===== src/rtl/ll_rd_ctrl.sv =====
// rtl/ll_rd_ctrl.sv - linked-list read/pop controller: fetch node data + successor, free node, respond.
// Optional WAIT_RD watchdog enabled by defining LL_RD_TMO_EN.
module ll_rd_ctrl #(
`ifdef LL_RD_TMO_EN
    parameter int                 TMO_CYC    = 64,
`endif
    parameter int                 PTR_WD     = 8,
    parameter int                 RD_DATA_WD = 32,
    parameter logic [PTR_WD-1:0]  NULL_PTR   = {PTR_WD{1'b1}}
) (
    input  logic                  clk,
    input  logic                  reset_n,
    input  logic                  rd_req,
    input  logic [PTR_WD-1:0]     rd_ptr,
    output logic                  rd_ctrl_fsm_ready,
    output logic                  rd_req2ll_data_mem,
    output logic [PTR_WD-1:0]     rd_addr2ll_data_mem,
    input  logic [RD_DATA_WD-1:0] rd_data_from_ll_data_mem,
    input  logic                  rd_data_from_ll_data_mem_vld,
    output logic                  nxt_ptr_rd_req,
    output logic [PTR_WD-1:0]     nxt_ptr_rd_addr,
    input  logic [PTR_WD-1:0]     nxt_ptr_rd_data,
    input  logic                  nxt_ptr_rd_vld,
    output logic [PTR_WD-1:0]     free_ptr,
    output logic                  free_ptr_vld,
    input  logic                  free_ptr_ack,
    output logic [RD_DATA_WD-1:0] rd_data_out,
    output logic [PTR_WD-1:0]     rd_nxt_ptr_out,
    output logic                  rd_err,
    output logic                  rd_resp_vld,
    input  logic                  rd_resp_rdy
);

    typedef enum logic [2:0] {
        S_IDLE,
        S_ISSUE,
        S_WAIT_RD,
        S_FREE,
        S_RESP
    } state_t;

    state_t                  r_state;
    state_t                  w_nxt_state;

    logic [PTR_WD-1:0]       r_ptr;
    logic [RD_DATA_WD-1:0]   r_data;
    logic [PTR_WD-1:0]       r_nxt;
    logic                    r_err;
    logic                    r_pend_data;
    logic                    r_pend_nxt;
    logic                    r_ready;
    logic                    r_issue;
    logic                    r_free_vld;
    logic                    r_resp_vld;

    logic                    w_data_hit;
    logic                    w_nxt_hit;
    logic                    w_data_left;
    logic                    w_nxt_left;
    logic                    w_tmo;

    // A strobe only counts while its read is outstanding; anything else is stale.
    assign w_data_hit  = rd_data_from_ll_data_mem_vld & r_pend_data;
    assign w_nxt_hit   = nxt_ptr_rd_vld & r_pend_nxt;
    assign w_data_left = r_pend_data & ~rd_data_from_ll_data_mem_vld;
    assign w_nxt_left  = r_pend_nxt & ~nxt_ptr_rd_vld;

`ifdef LL_RD_TMO_EN
    localparam int TMO_CNT_WD = $clog2(TMO_CYC + 1);

    logic [TMO_CNT_WD-1:0]   r_tmo_cnt;

    assign w_tmo = (r_state == S_WAIT_RD) && (r_tmo_cnt == TMO_CNT_WD'(TMO_CYC - 1))
                   && (w_data_left || w_nxt_left);

    always_ff @(posedge clk or negedge reset_n) begin
        if (!reset_n) begin
            r_tmo_cnt <= '0;
        end else if (r_state == S_ISSUE) begin
            r_tmo_cnt <= '0;
        end else if (r_state == S_WAIT_RD) begin
            r_tmo_cnt <= r_tmo_cnt + 1'b1;
        end
    end
`else
    assign w_tmo = 1'b0;
`endif

    always_ff @(posedge clk or negedge reset_n) begin
        if (!reset_n) begin
            r_state <= S_IDLE;
        end else begin
            r_state <= w_nxt_state;
        end
    end

    always_comb begin
        w_nxt_state = r_state;
        case (r_state)
            S_IDLE: begin
                if (rd_req) begin
                    w_nxt_state = (rd_ptr == NULL_PTR) ? S_RESP : S_ISSUE;
                end
            end
            S_ISSUE: begin
                w_nxt_state = S_WAIT_RD;
            end
            S_WAIT_RD: begin
                if (!w_data_left && !w_nxt_left) begin
                    w_nxt_state = S_FREE;
                end else if (w_tmo) begin
                    w_nxt_state = S_RESP;
                end
            end
            S_FREE: begin
                if (free_ptr_ack) begin
                    w_nxt_state = S_RESP;
                end
            end
            S_RESP: begin
                if (rd_resp_rdy) begin
                    w_nxt_state = S_IDLE;
                end
            end
            default: begin
                w_nxt_state = S_IDLE;
            end
        endcase
    end

    // Strobes and valids are decoded from the next state so they line up with the state they belong to.
    always_ff @(posedge clk or negedge reset_n) begin
        if (!reset_n) begin
            r_ptr       <= '0;
            r_data      <= '0;
            r_nxt       <= '0;
            r_err       <= 1'b0;
            r_pend_data <= 1'b0;
            r_pend_nxt  <= 1'b0;
            r_ready     <= 1'b1;
            r_issue     <= 1'b0;
            r_free_vld  <= 1'b0;
            r_resp_vld  <= 1'b0;
        end else begin
            r_ready    <= (w_nxt_state == S_IDLE);
            r_issue    <= (w_nxt_state == S_ISSUE);
            r_free_vld <= (w_nxt_state == S_FREE);
            r_resp_vld <= (w_nxt_state == S_RESP);
            case (r_state)
                S_IDLE: begin
                    if (rd_req) begin
                        r_ptr  <= rd_ptr;
                        r_data <= '0;
                        r_nxt  <= NULL_PTR;
                        r_err  <= (rd_ptr == NULL_PTR);
                    end
                end
                S_ISSUE: begin
                    r_pend_data <= 1'b1;
                    r_pend_nxt  <= 1'b1;
                end
                S_WAIT_RD: begin
                    if (w_data_hit) begin
                        r_data      <= rd_data_from_ll_data_mem;
                        r_pend_data <= 1'b0;
                    end
                    if (w_nxt_hit) begin
                        r_nxt      <= nxt_ptr_rd_data;
                        r_pend_nxt <= 1'b0;
                    end
                    if (w_tmo) begin
                        r_pend_data <= 1'b0;
                        r_pend_nxt  <= 1'b0;
                        r_data      <= '0;
                        r_err       <= 1'b1;
                    end
                end
                default: begin
                end
            endcase
        end
    end

    assign rd_ctrl_fsm_ready   = r_ready;
    assign rd_req2ll_data_mem  = r_issue;
    assign nxt_ptr_rd_req      = r_issue;
    assign rd_addr2ll_data_mem = r_ptr;
    assign nxt_ptr_rd_addr     = r_ptr;
    assign free_ptr            = r_ptr;
    assign free_ptr_vld        = r_free_vld;
    assign rd_data_out         = r_data;
    assign rd_nxt_ptr_out      = r_nxt;
    assign rd_err              = r_err;
    assign rd_resp_vld         = r_resp_vld;

endmodule


===== config.mk =====
export PLATFORM = ihp-sg13g2
export DESIGN_NAME = ll_rd_ctrl
export DESIGN_NICKNAME = d
export VERILOG_FILES = /design/src/rtl/ll_rd_ctrl.sv
export SDC_FILE = /design/constraint.sdc
export NUM_CORES = 1
export LEC_CHECK = 0
export BUFFER_PORTS_ARGS = -buffer_cell sg13g2_buf_2
export CAP_MARGIN = 0
export CORE_MARGIN = 20
export CORE_UTILIZATION = 47
export CTS_CLUSTER_DIAMETER = 50
export DETAILED_ROUTE_END_ITERATION = 7
export GPL_ROUTABILITY_DRIVEN = 0
export PLACE_DENSITY = 0.81
export SLEW_MARGIN = 40
export SYNTH_ARGS = -nofsm -noshare
export SYNTH_HDL_FRONTEND = slang
export SYNTH_SLANG_ARGS = --single-unit

===== constraint.sdc =====
create_clock -name clk -period 1 [get_ports clk]
set_input_delay 0.1 -clock clk [delete_from_list [all_inputs] [get_ports clk]]
set_output_delay 0.1 -clock clk [all_outputs]
set_load 0.02 [all_outputs]

==> results of run 1 <==
[per-stage QoR]
stage / cell area, µm² / TNS [ns] / cells
floorplan: 4440 / 0 / 223
detailed placement: 5430 / -0.00882 / 349
global route: 6750 / -0.0105 / 426
finish: 6750 / 0 / 426
global placement: 5430 / 0 / 349
CTS: 6650 / 0 / 421
[report_power, final]
group	total, W	switching, W	internal [W]
clock	0.00189	0.000670	0.00122
combinational	0.00329	0.00185	0.00144
sequential	0.00488	0.000396	0.00448
total	0.0101	0.00292	0.00715
[placed cells by master, fill, tap and decap left out, drive strengths merged]
master,instances
a21o,2
a21oi,11
a22oi,35
and2,1
and3,1
and4,2
buf,175
dfrbpq,57
dlygate4sd3,49
inv,51
mux2,8
nand2,5
nand2b,5
nand3,1
nand4,2
nor2,12
nor2b,3
nor4,1
o21ai,1
or2,4
[repair_timing]
| item | 4_1_cts | 5_1_grt |
|---|---|---|
| setup buffers | 0 | 4 |
| gates resized for setup | 1 | 11 |
| pin swaps | 0 | 4 |
| gates cloned | 0 | 0 |
| endpoints found under the setup margin | 6 | 30 |
| hold buffers | 48 | 1 |
| endpoints found under the hold margin | 48 | 2 |
[critical path, stage by stage (launching register included)]
cell and delay (ns):
dfrbpq_1 0.18, nor2_2 0.10, and4_2 0.23, buf_8 0.10, buf_8 0.08, a22oi_1 0.08, inv_1 0.07
[layer usage]
layer   track usage, %  wire, µm  vias to the layer above
Metal5               0         7                        -
Metal4           0.392       446                        2
Metal3            12.8      5000                       78
Metal2            22.5      6520                     1078
Metal1               -         -                     1173
[cells by family (layout without fill, tap and decap cells)]
logic type / after synthesis / count (layout) / share of synthesized area [%]
AOI/OAI and AO/OA: 49 / 49 / 11.7
buffers and inverters: 72 / 275 / 14.6
DFF: 57 / 57 / 63.0
muxes: 8 / 8 / 3.27
and+or+nand+nor: 37 / 37 / 7.49
[cell type report]
| cell class | instances | area share, % |
|---|---|---|
| repair buffers | 207 | 33.8 |
| clock inverters | 7 | 0.565 |
| inverters | 44 | 3.55 |
| multi-input cells | 94 | 14.9 |
| flip-flops and latches | 57 | 41.4 |
| clock buffers | 17 | 5.81 |
[state kept, by name, indices dropped and copies added, names as in the netlist]
register / flops
r_pend_nxt: 1
rd_err: 1
r_pend_data: 1
rd_data_out: 32
rd_nxt_ptr_out: 8
r_state: 2
free_ptr: 8
rd_ctrl_fsm_ready: 1
nxt_ptr_rd_req: 1
rd_resp_vld: 1
free_ptr_vld: 1
[final timing paths]
kind,from,to,slack (ns),cells past startpoint
max,r_state[0],rd_data_out[5],0.04,6
min,nxt_ptr_rd_vld,r_pend_nxt,0.04,3
max reg2reg,r_state[0],rd_data_out[5],0.04,6
min reg2reg,rd_err,rd_err,0.29,2
max in group asynchronous,reset_n,rd_data_out[4],0.24,4
min in group asynchronous,reset_n,rd_nxt_ptr_out[1],0.38,2
==> run summary, run 1 <==
Netlist cell types: 26
Clk Latency, worst-skew pair: 0.32 ns
Die Y: 137 µm
Clock tree buffer depth: 2
Worst setup margin: 0.0367 ns
Max-fanout violation count: 1
Final WL: 12.0 mm
Largest net degree at the start of global routing: 17
Tot GR Track Use: 8.62%
Final Skew: 0.00388 ns
Rel. slew slack: 90.5%
Mapped Nets: 278
DRC errors left: 0
Worst EP arrival: 1.16 ns
Yosys top cell area share: 63.0%
Worst Path Required: 1.20 ns
Failing checks: fanout limit
Final Hold Violating Endpoints: 0
Max-cap viol count: 0
Via count of the first global-routing pass: 2420
Fillers: 331
Initial antenna violation count: 0
Crit path capture type: flip-flop
DIE AREA: 18800 µm²
Top cells by area, synth: dfrbpq_1 63%, a22oi_1 8.6%, inv_1 5.4%, mux2_1 3.3%, buf_16 3.1%
Cell taking the most area after synthesis: dfrbpq_1
Nets@finish: 476
Routed Antenna Nets: 0
Worst-path clk slew: 0.03 ns
Initial drt markers: 156
Period minus WS final: 0.963 ns
Num ports: 125
Starting Density: 50.4%
Register Area: 2790 µm²
CTS root buffer: buf_4
Number of CTS-inserted buffers: 17
Post-synthesis instance total: 223
P_leak: 198 nW
Multi-input gate area: 1000 µm²
# setup viols final: 0
PwrDens: 1490 nW/µm²
Routed vias: 2331
First-pass GRT wire length: 17.6 mm
IO buf count: 124
Maximum clock rate: 1040 MHz
Die span in x: 137 µm
Crit Path Class: flip-flop to flip-flop
Crit-path max FO: 8
Drt via density: 5.47
Top_reg_cell synth: dfrbpq_1
Synthesized area: 4440 µm²
HP Class: primary input to flip-flop
Pre-Repair DR Iteration Count: 4
DP HPWL: 8.06 mm
Diode count: 0
Post-layout util: 76.7%
Pre-CTS setup slack: -0.00689 ns
H-tree levels: 4
VDD IR max: 11800 µV
Register bit total from synthesis: 57
Top-count cell post-synth: dfrbpq_1
Area Growth Syn to Fin: 52.1%
Syn avg cell area: 19.9 µm²
Share of layout cells above drive strength 1: 37.6%
Fin crit share: 96.3%
DR WL/cell: 28.1 µm
Register area share after synthesis: 63.0%
Worst-margin pin slew: 0.238 ns
Startpoint Class: flip-flop
N_taps: 0
Placeable Area: 8800 µm²
Final Max Tran Viols: 0
Status: complete, but fails checks
Final hold slack: 0.0436 ns
CTS sink cnt: 57
Commonest cells in the synthesized netlist: 57 x dfrbpq_1, 44 x inv_1, 35 x a22oi_1, 17 x buf_1, 11 x nor2_1
Grt total ovfl: 0
CTS tree: built
Yosys warns: 1
Pwr Total: 0.0101 W
# rows: 24
(Power assumes the default switching activity.)
==> run 2: changes to the inputs <==
--- a/config.mk
+++ b/config.mk
@@ -7,12 +7,13 @@
 export LEC_CHECK = 0
 export BUFFER_PORTS_ARGS = -buffer_cell sg13g2_buf_2
 export CAP_MARGIN = 0
-export CORE_MARGIN = 20
-export CORE_UTILIZATION = 47
+export CORE_MARGIN = 24
+export CORE_UTILIZATION = 51
 export CTS_CLUSTER_DIAMETER = 50
 export DETAILED_ROUTE_END_ITERATION = 7
 export GPL_ROUTABILITY_DRIVEN = 0
-export PLACE_DENSITY = 0.81
+export PLACE_DENSITY = 0.87
+export SKIP_CTS_REPAIR_TIMING = 1
 export SLEW_MARGIN = 40
 export SYNTH_ARGS = -nofsm -noshare
 export SYNTH_HDL_FRONTEND = slang
==> constraint.sdc (replaced) <==
create_clock -name clk -period 1.24 [get_ports clk]
set_input_delay 0.124 -clock clk [delete_from_list [all_inputs] [get_ports clk]]
set_output_delay 0.124 -clock clk [all_outputs]
set_load 0.02 [all_outputs]
==> run summary, run 2 (synthesis gave the netlist of run 1 again) <==
Pre-Repair DR Iteration Count: 4 (unchanged)
Worst Path Required: 1.45 ns (+0.25 ns)
Final Max Tran Viols: 0 (unchanged)
Combinational power share: 31.4% (-1.3 points)
Grt total ovfl: 0 (unchanged)
Failing checks: fanout limit
Pre-CTS setup slack: 0.0478 ns (+0.0547 ns)
Worst-margin pin slew: 0.209 ns (-0.0289 ns)
Design area: 6570 µm² (-2.7%)
Max FFs per register: 32 (unchanged)
Cell count of the worst reg-to-reg path: 5 (-1)
Fillers: 317 (-4.2%)
Part of the power in registers: 49.5% (+1.0 points)
CTS sink cnt: 57 (unchanged)
Via count of the first global-routing pass: 2039 (-16%)
CP peak stage delay: 0.29 ns (+0.06 ns)
Die span in x: 141 µm (+3.0%)
Starting Density: 52.5% (+2.1 points)
Die Y: 141 µm (+3.0%)
# rows: 24 (unchanged)
H-tree levels: 4 (unchanged)
Number of CTS-inserted buffers: 17 (unchanged)
R2R Path End: rd_data_out[17]
Top delay family on crit path: simple AND/OR/NAND/NOR gates
DP Area: 5340 µm² (-1.7%)
Internal power: 0.00567 W (-21%)
Diode count: 0 (unchanged)
Commonest non-fill, non-tap cell in the layout: buf_2
Max-cap viol count: 0 (unchanged)
Setup_tns: 0 ns (unchanged)
Placeable Area: 8450 µm² (-4.0%)
# setup viols final: 0 (unchanged)
Clock tree buffer depth: 2 (unchanged)
NetSw: 0.00229 W (-21%)
Clk Latency, worst-skew pair: 0.32 ns (about the same)
Status: complete, but fails checks
PwrDens: 1210 nW/µm² (-19%)
Fin crit share: 90.2% (-6.1 points)
DP HPWL: 8.46 mm (+4.9%)
R2R setup slack: 0.12 ns (+0.08 ns)
Routed vias: 2204 (-5.4%)
R2R Path Start: r_state[0]
Final WL: 11.7 mm (-2.1%)
First-pass GRT wire length: 14.8 mm (-16%)
Rel. slew slack: 91.7% (+1.2 points)
Worst-path clk slew: 0.03 ns (about the same)
Initial drt markers: 156 (unchanged)
Most frequent cells in the layout: 127 x buf_2, 57 x dfrbpq_1, 51 x inv_1
Crit Path Class: flip-flop to flip-flop
Crit-path max FO: 8 (unchanged)
Num ports: 125 (unchanged)
DIE AREA: 20000 µm² (+6.1%)
Clk network pwr share: 19.1% (+0.3 points)
Sw frac: 28.8% (-0.19 points)
Crit path launch: r_state[0]
CP cell instances: nor2_2, and4_1, buf_1, a22oi_1, inv_1
Final Hold Violating Endpoints: 0 (unchanged)
Final Skew: 0.00256 ns (-0.00132 ns)
RSZ-0062 raised after global routing: no
Crit path capture type: flip-flop
Startpoint Class: flip-flop
VDD IR max: 10500 µV (-11%)
Initial antenna violation count: 0 (unchanged)
Tot GR Track Use: 7.07% (-1.6 points)
Number of buffers and inverters on the critical path: 2 (-1)
CTS tree: built
Maximum clock rate: 894 MHz (-14%)
Period minus WS final: 1.12 ns (+0.156 ns)
Max-fanout violation count: 1 (unchanged)
Area Growth Syn to Fin: 48.1%
N_taps: 0 (unchanged)
DR WL/cell: 28.1 µm (about the same)
Routed Antenna Nets: 0 (unchanged)
Share of layout cells above drive strength 1: 36.0% (-1.6 points)
IO buf count: 124 (unchanged)
Drt via density: 5.29 (-3.4%)
HP Class: primary input to async pin
DRC errors left: 0 (unchanged)
Nets@finish: 467 (-1.9%)
Crit-path slowest cell: and4_1
CTS root buffer: buf_4
Largest net degree at the start of global routing: 17 (unchanged)
Worst EP arrival: 1.33 ns (+0.17 ns)
P_leak: 185 nW (-6.4%)
Worst setup margin: 0.121 ns (+0.0844 ns)
Pwr Total: 0.00796 W (-21%)
## run 2: per-stage QoR
stage                     hold slack, ns  instances  utilization, %
final                             0.0295        417            77.7
after global routing              0.0151        417            77.7
after CTS                        -0.0443        366            68.3
after detailed placement           0.290        342            63.2
after global placement             0.282        342            63.2
after floorplan                    0.221        223               -
## run 2: layout make-up
class	count	area (µm²)	area share [%]
clock buffers	17	392	5.97
clock inverters	7	38.1	0.580
inverters	44	240	3.65
multi-input cells	94	998	15.2
flip-flops and latches	57	2790	42.5
repair buffers	198	2110	32.1
## run 2: routing by layer
layer / vias up / track usage (%) / routed length (µm)
Metal5: - / 0 / 0
Metal3: 79 / 11.0 / 4630
Metal1: 1148 / - / -
Metal4: 0 / 0 / 473
Metal2: 977 / 18.1 / 6620
## run 2: power groups by stage
stage / Combinational (W) / Sequential [W] / Clock, W
after global routing: 0.00271 / 0.00401 / 0.00162
after floorplan: 0.00115 / 0.00430 / 0
after detailed placement: 0.00239 / 0.00395 / 0
final: 0.00250 / 0.00394 / 0.00152
after CTS: 0.00240 / 0.00393 / 0.00154
after global placement: 0.00232 / 0.00393 / 0
## run 2: how the worst max path moves through the flow
stage               depth (start not counted)  slack, ns              end
global placement                            5       0.13   rd_data_out[8]
floorplan                                   6       0.31  rd_data_out[10]
finish                                      5       0.12  rd_data_out[17]
global route                                5       0.03  rd_data_out[16]
detailed placement                          5       0.05  rd_data_out[12]
CTS                                         5      0.001   rd_data_out[5]
==> run 3: changes to the inputs <==
==> constraint.sdc (replaced) <==
create_clock -name clk -period 1.24 [get_ports clk]
set_input_delay 0.062 -clock clk [delete_from_list [all_inputs] [get_ports clk]]
set_output_delay 0.062 -clock clk [all_outputs]
set_load 0.02 [all_outputs]
==> run summary, run 3 (synthesis gave the netlist of run 1 again) <==
Pre-Repair DR Iteration Count: 4 (unchanged)
Maximum clock rate: 866 MHz (-3.1%)
Startpoint Class: flip-flop
Pre-CTS setup slack: 0.0821 ns (+0.0343 ns)
Routed Antenna Nets: 0 (unchanged)
Cells after DPL: 341 (-0.29%)
Worst setup margin: 0.0849 ns (-0.0362 ns)
Setup_tns: 0 ns (unchanged)
Rel. slew slack: 90.7% (-0.92 points)
Commonest non-fill, non-tap cell in the layout: buf_2
Non-filler cells, final: 420 (+0.72%)
Clk Latency, worst-skew pair: 0.32 ns (about the same)
Nets@finish: 470 (+0.64%)
N_taps: 0 (unchanged)
Most frequent cells in the layout: 129 x buf_2, 57 x dfrbpq_1, 52 x dlygate4sd3_1
HP Class: primary input to flip-flop
Via count of the first global-routing pass: 2032 (-0.34%)
RSZ-0062 raised after global routing: no
First-pass GRT wire length: 14.8 mm (+0.15%)
Grt total ovfl: 0 (unchanged)
Period minus WS final: 1.16 ns (+0.0362 ns)
Num ports: 125 (unchanged)
CTS sink cnt: 57 (unchanged)
Metal3 wire length: 4.73 mm (+2.1%)
Top delay family on crit path: simple AND/OR/NAND/NOR gates
Wl on Metal2: 7.08 mm (+6.9%)
Failing checks: fanout limit
P_leak: 183 nW (-1.2%)
Area Growth Syn to Fin: 50.0%
DP HPWL: 8.33 mm (-1.5%)
# setup viols final: 0 (unchanged)
CTS tree: built
PwrDens: 1210 nW/µm² (-0.18%)
Placeable Area: 8450 µm² (unchanged)
Final Max Tran Viols: 0 (unchanged)
DR WL/cell: 29.5 µm (+5.0%)
Drt via density: 5.38 (+1.9%)
Max-fanout violation count: 1 (unchanged)
Clock tree buffer depth: 2 (unchanged)
Max FFs per register: 32 (unchanged)
Hold depth: 4
CP peak stage delay: 0.29 ns (about the same)
CP cell instances: nor2_2, and4_1, buf_1, a22oi_1, inv_1
Design area: 6660 µm² (+1.3%)
Top Layer Used: Metal5
VDD IR max: 12100 µV (+15%)
Max-cap viol count: 0 (unchanged)
DRC errors left: 0 (unchanged)
# rows: 24 (unchanged)
Number of buffers and inverters on the critical path: 2 (unchanged)
H-tree levels: 4 (unchanged)
Largest net degree at the start of global routing: 17 (unchanged)
Number of CTS-inserted buffers: 17 (unchanged)
DP Area: 5330 µm² (-0.10%)
Worst EP arrival: 1.36 ns (+0.03 ns)
Cell count of the worst reg-to-reg path: 5 (unchanged)
Crit-path slowest cell: and4_1
Initial drt markers: 191 (+22%)
Worst-margin pin slew: 0.232 ns (+0.0231 ns)
Final Skew: 0.00287 ns (+0.000311 ns)
Critical Path Stages: 5 (unchanged)
Initial antenna violation count: 0 (unchanged)
IO buf count: 124 (unchanged)
Die Y: 141 µm (unchanged)
Final Hold Violating Endpoints: 0 (unchanged)
CTS root buffer: buf_4
Status: complete, but fails checks
Share of layout cells above drive strength 1: 36.4% (+0.46 points)
Final hold slack: 0.00459 ns (-0.0249 ns)
Crit Path Class: flip-flop to flip-flop
Routed vias: 2261 (+2.6%)
Crit-path max FO: 7 (-1)
Diode count: 0 (unchanged)
Starting Density: 52.5% (unchanged)
Tot GR Track Use: 7.14% (+0.076 points)
Final WL: 12.4 mm (+5.7%)
Worst Path Required: 1.44 ns (about the same)
Die span in x: 141 µm (unchanged)
Fin crit share: 93.2% (+2.9 points)
Worst-path clk slew: 0.03 ns (about the same)
Crit path capture type: flip-flop
DIE AREA: 20000 µm² (unchanged)
Detailed-routed wire length on Metal4: 582 µm (+23%)
## run 3: worst paths after layout
path / end / slack (ns) / from
max in group asynchronous: rd_data_out[29] / 0.47 / reset_n
min: rd_resp_vld / 0.005 / rd_resp_rdy
max: rd_data_out[7] / 0.08 / r_state[0]
max reg2reg: rd_data_out[7] / 0.08 / r_state[0]
min in group asynchronous: rd_data_out[18] / 0.35 / reset_n
min reg2reg: rd_err / 0.30 / rd_err
## run 3: stage by stage
stage,util (%),power (W)
final,78.8,0.00805
after global routing,78.8,0.00845
after CTS,68.2,0.00789
after detailed placement,63.1,0.00634
after global placement,63.1,0.00625
after floorplan,-,0.00545
## run 3: area by class of cell
class	count	area (µm²)
clock inverters	7	38.1
clock buffers	17	392
fillers	306	1790
repair buffers	201	2200
inverters	44	240
flip-flops and latches	57	2790
multi-input cells	94	998
## run 3: metal layers
layer   vias up  global-route usage [%]
Metal3       92                    11.0
Metal2     1011                    18.4
Metal5        -                       0
Metal1     1156                       -
Metal4        2                       0
## run 3: where the power goes
part	switching (W)	internal, W
Combinational	0.00147	0.00110
Sequential	0.000347	0.00361
Clock	0.000538	0.000985
## run 3: worst min-delay path, delay by kind of cell
family	cells	cell delay, ns
simple gates	2	0.09
buf+inv	1	0.05
compound gates	1	0.08
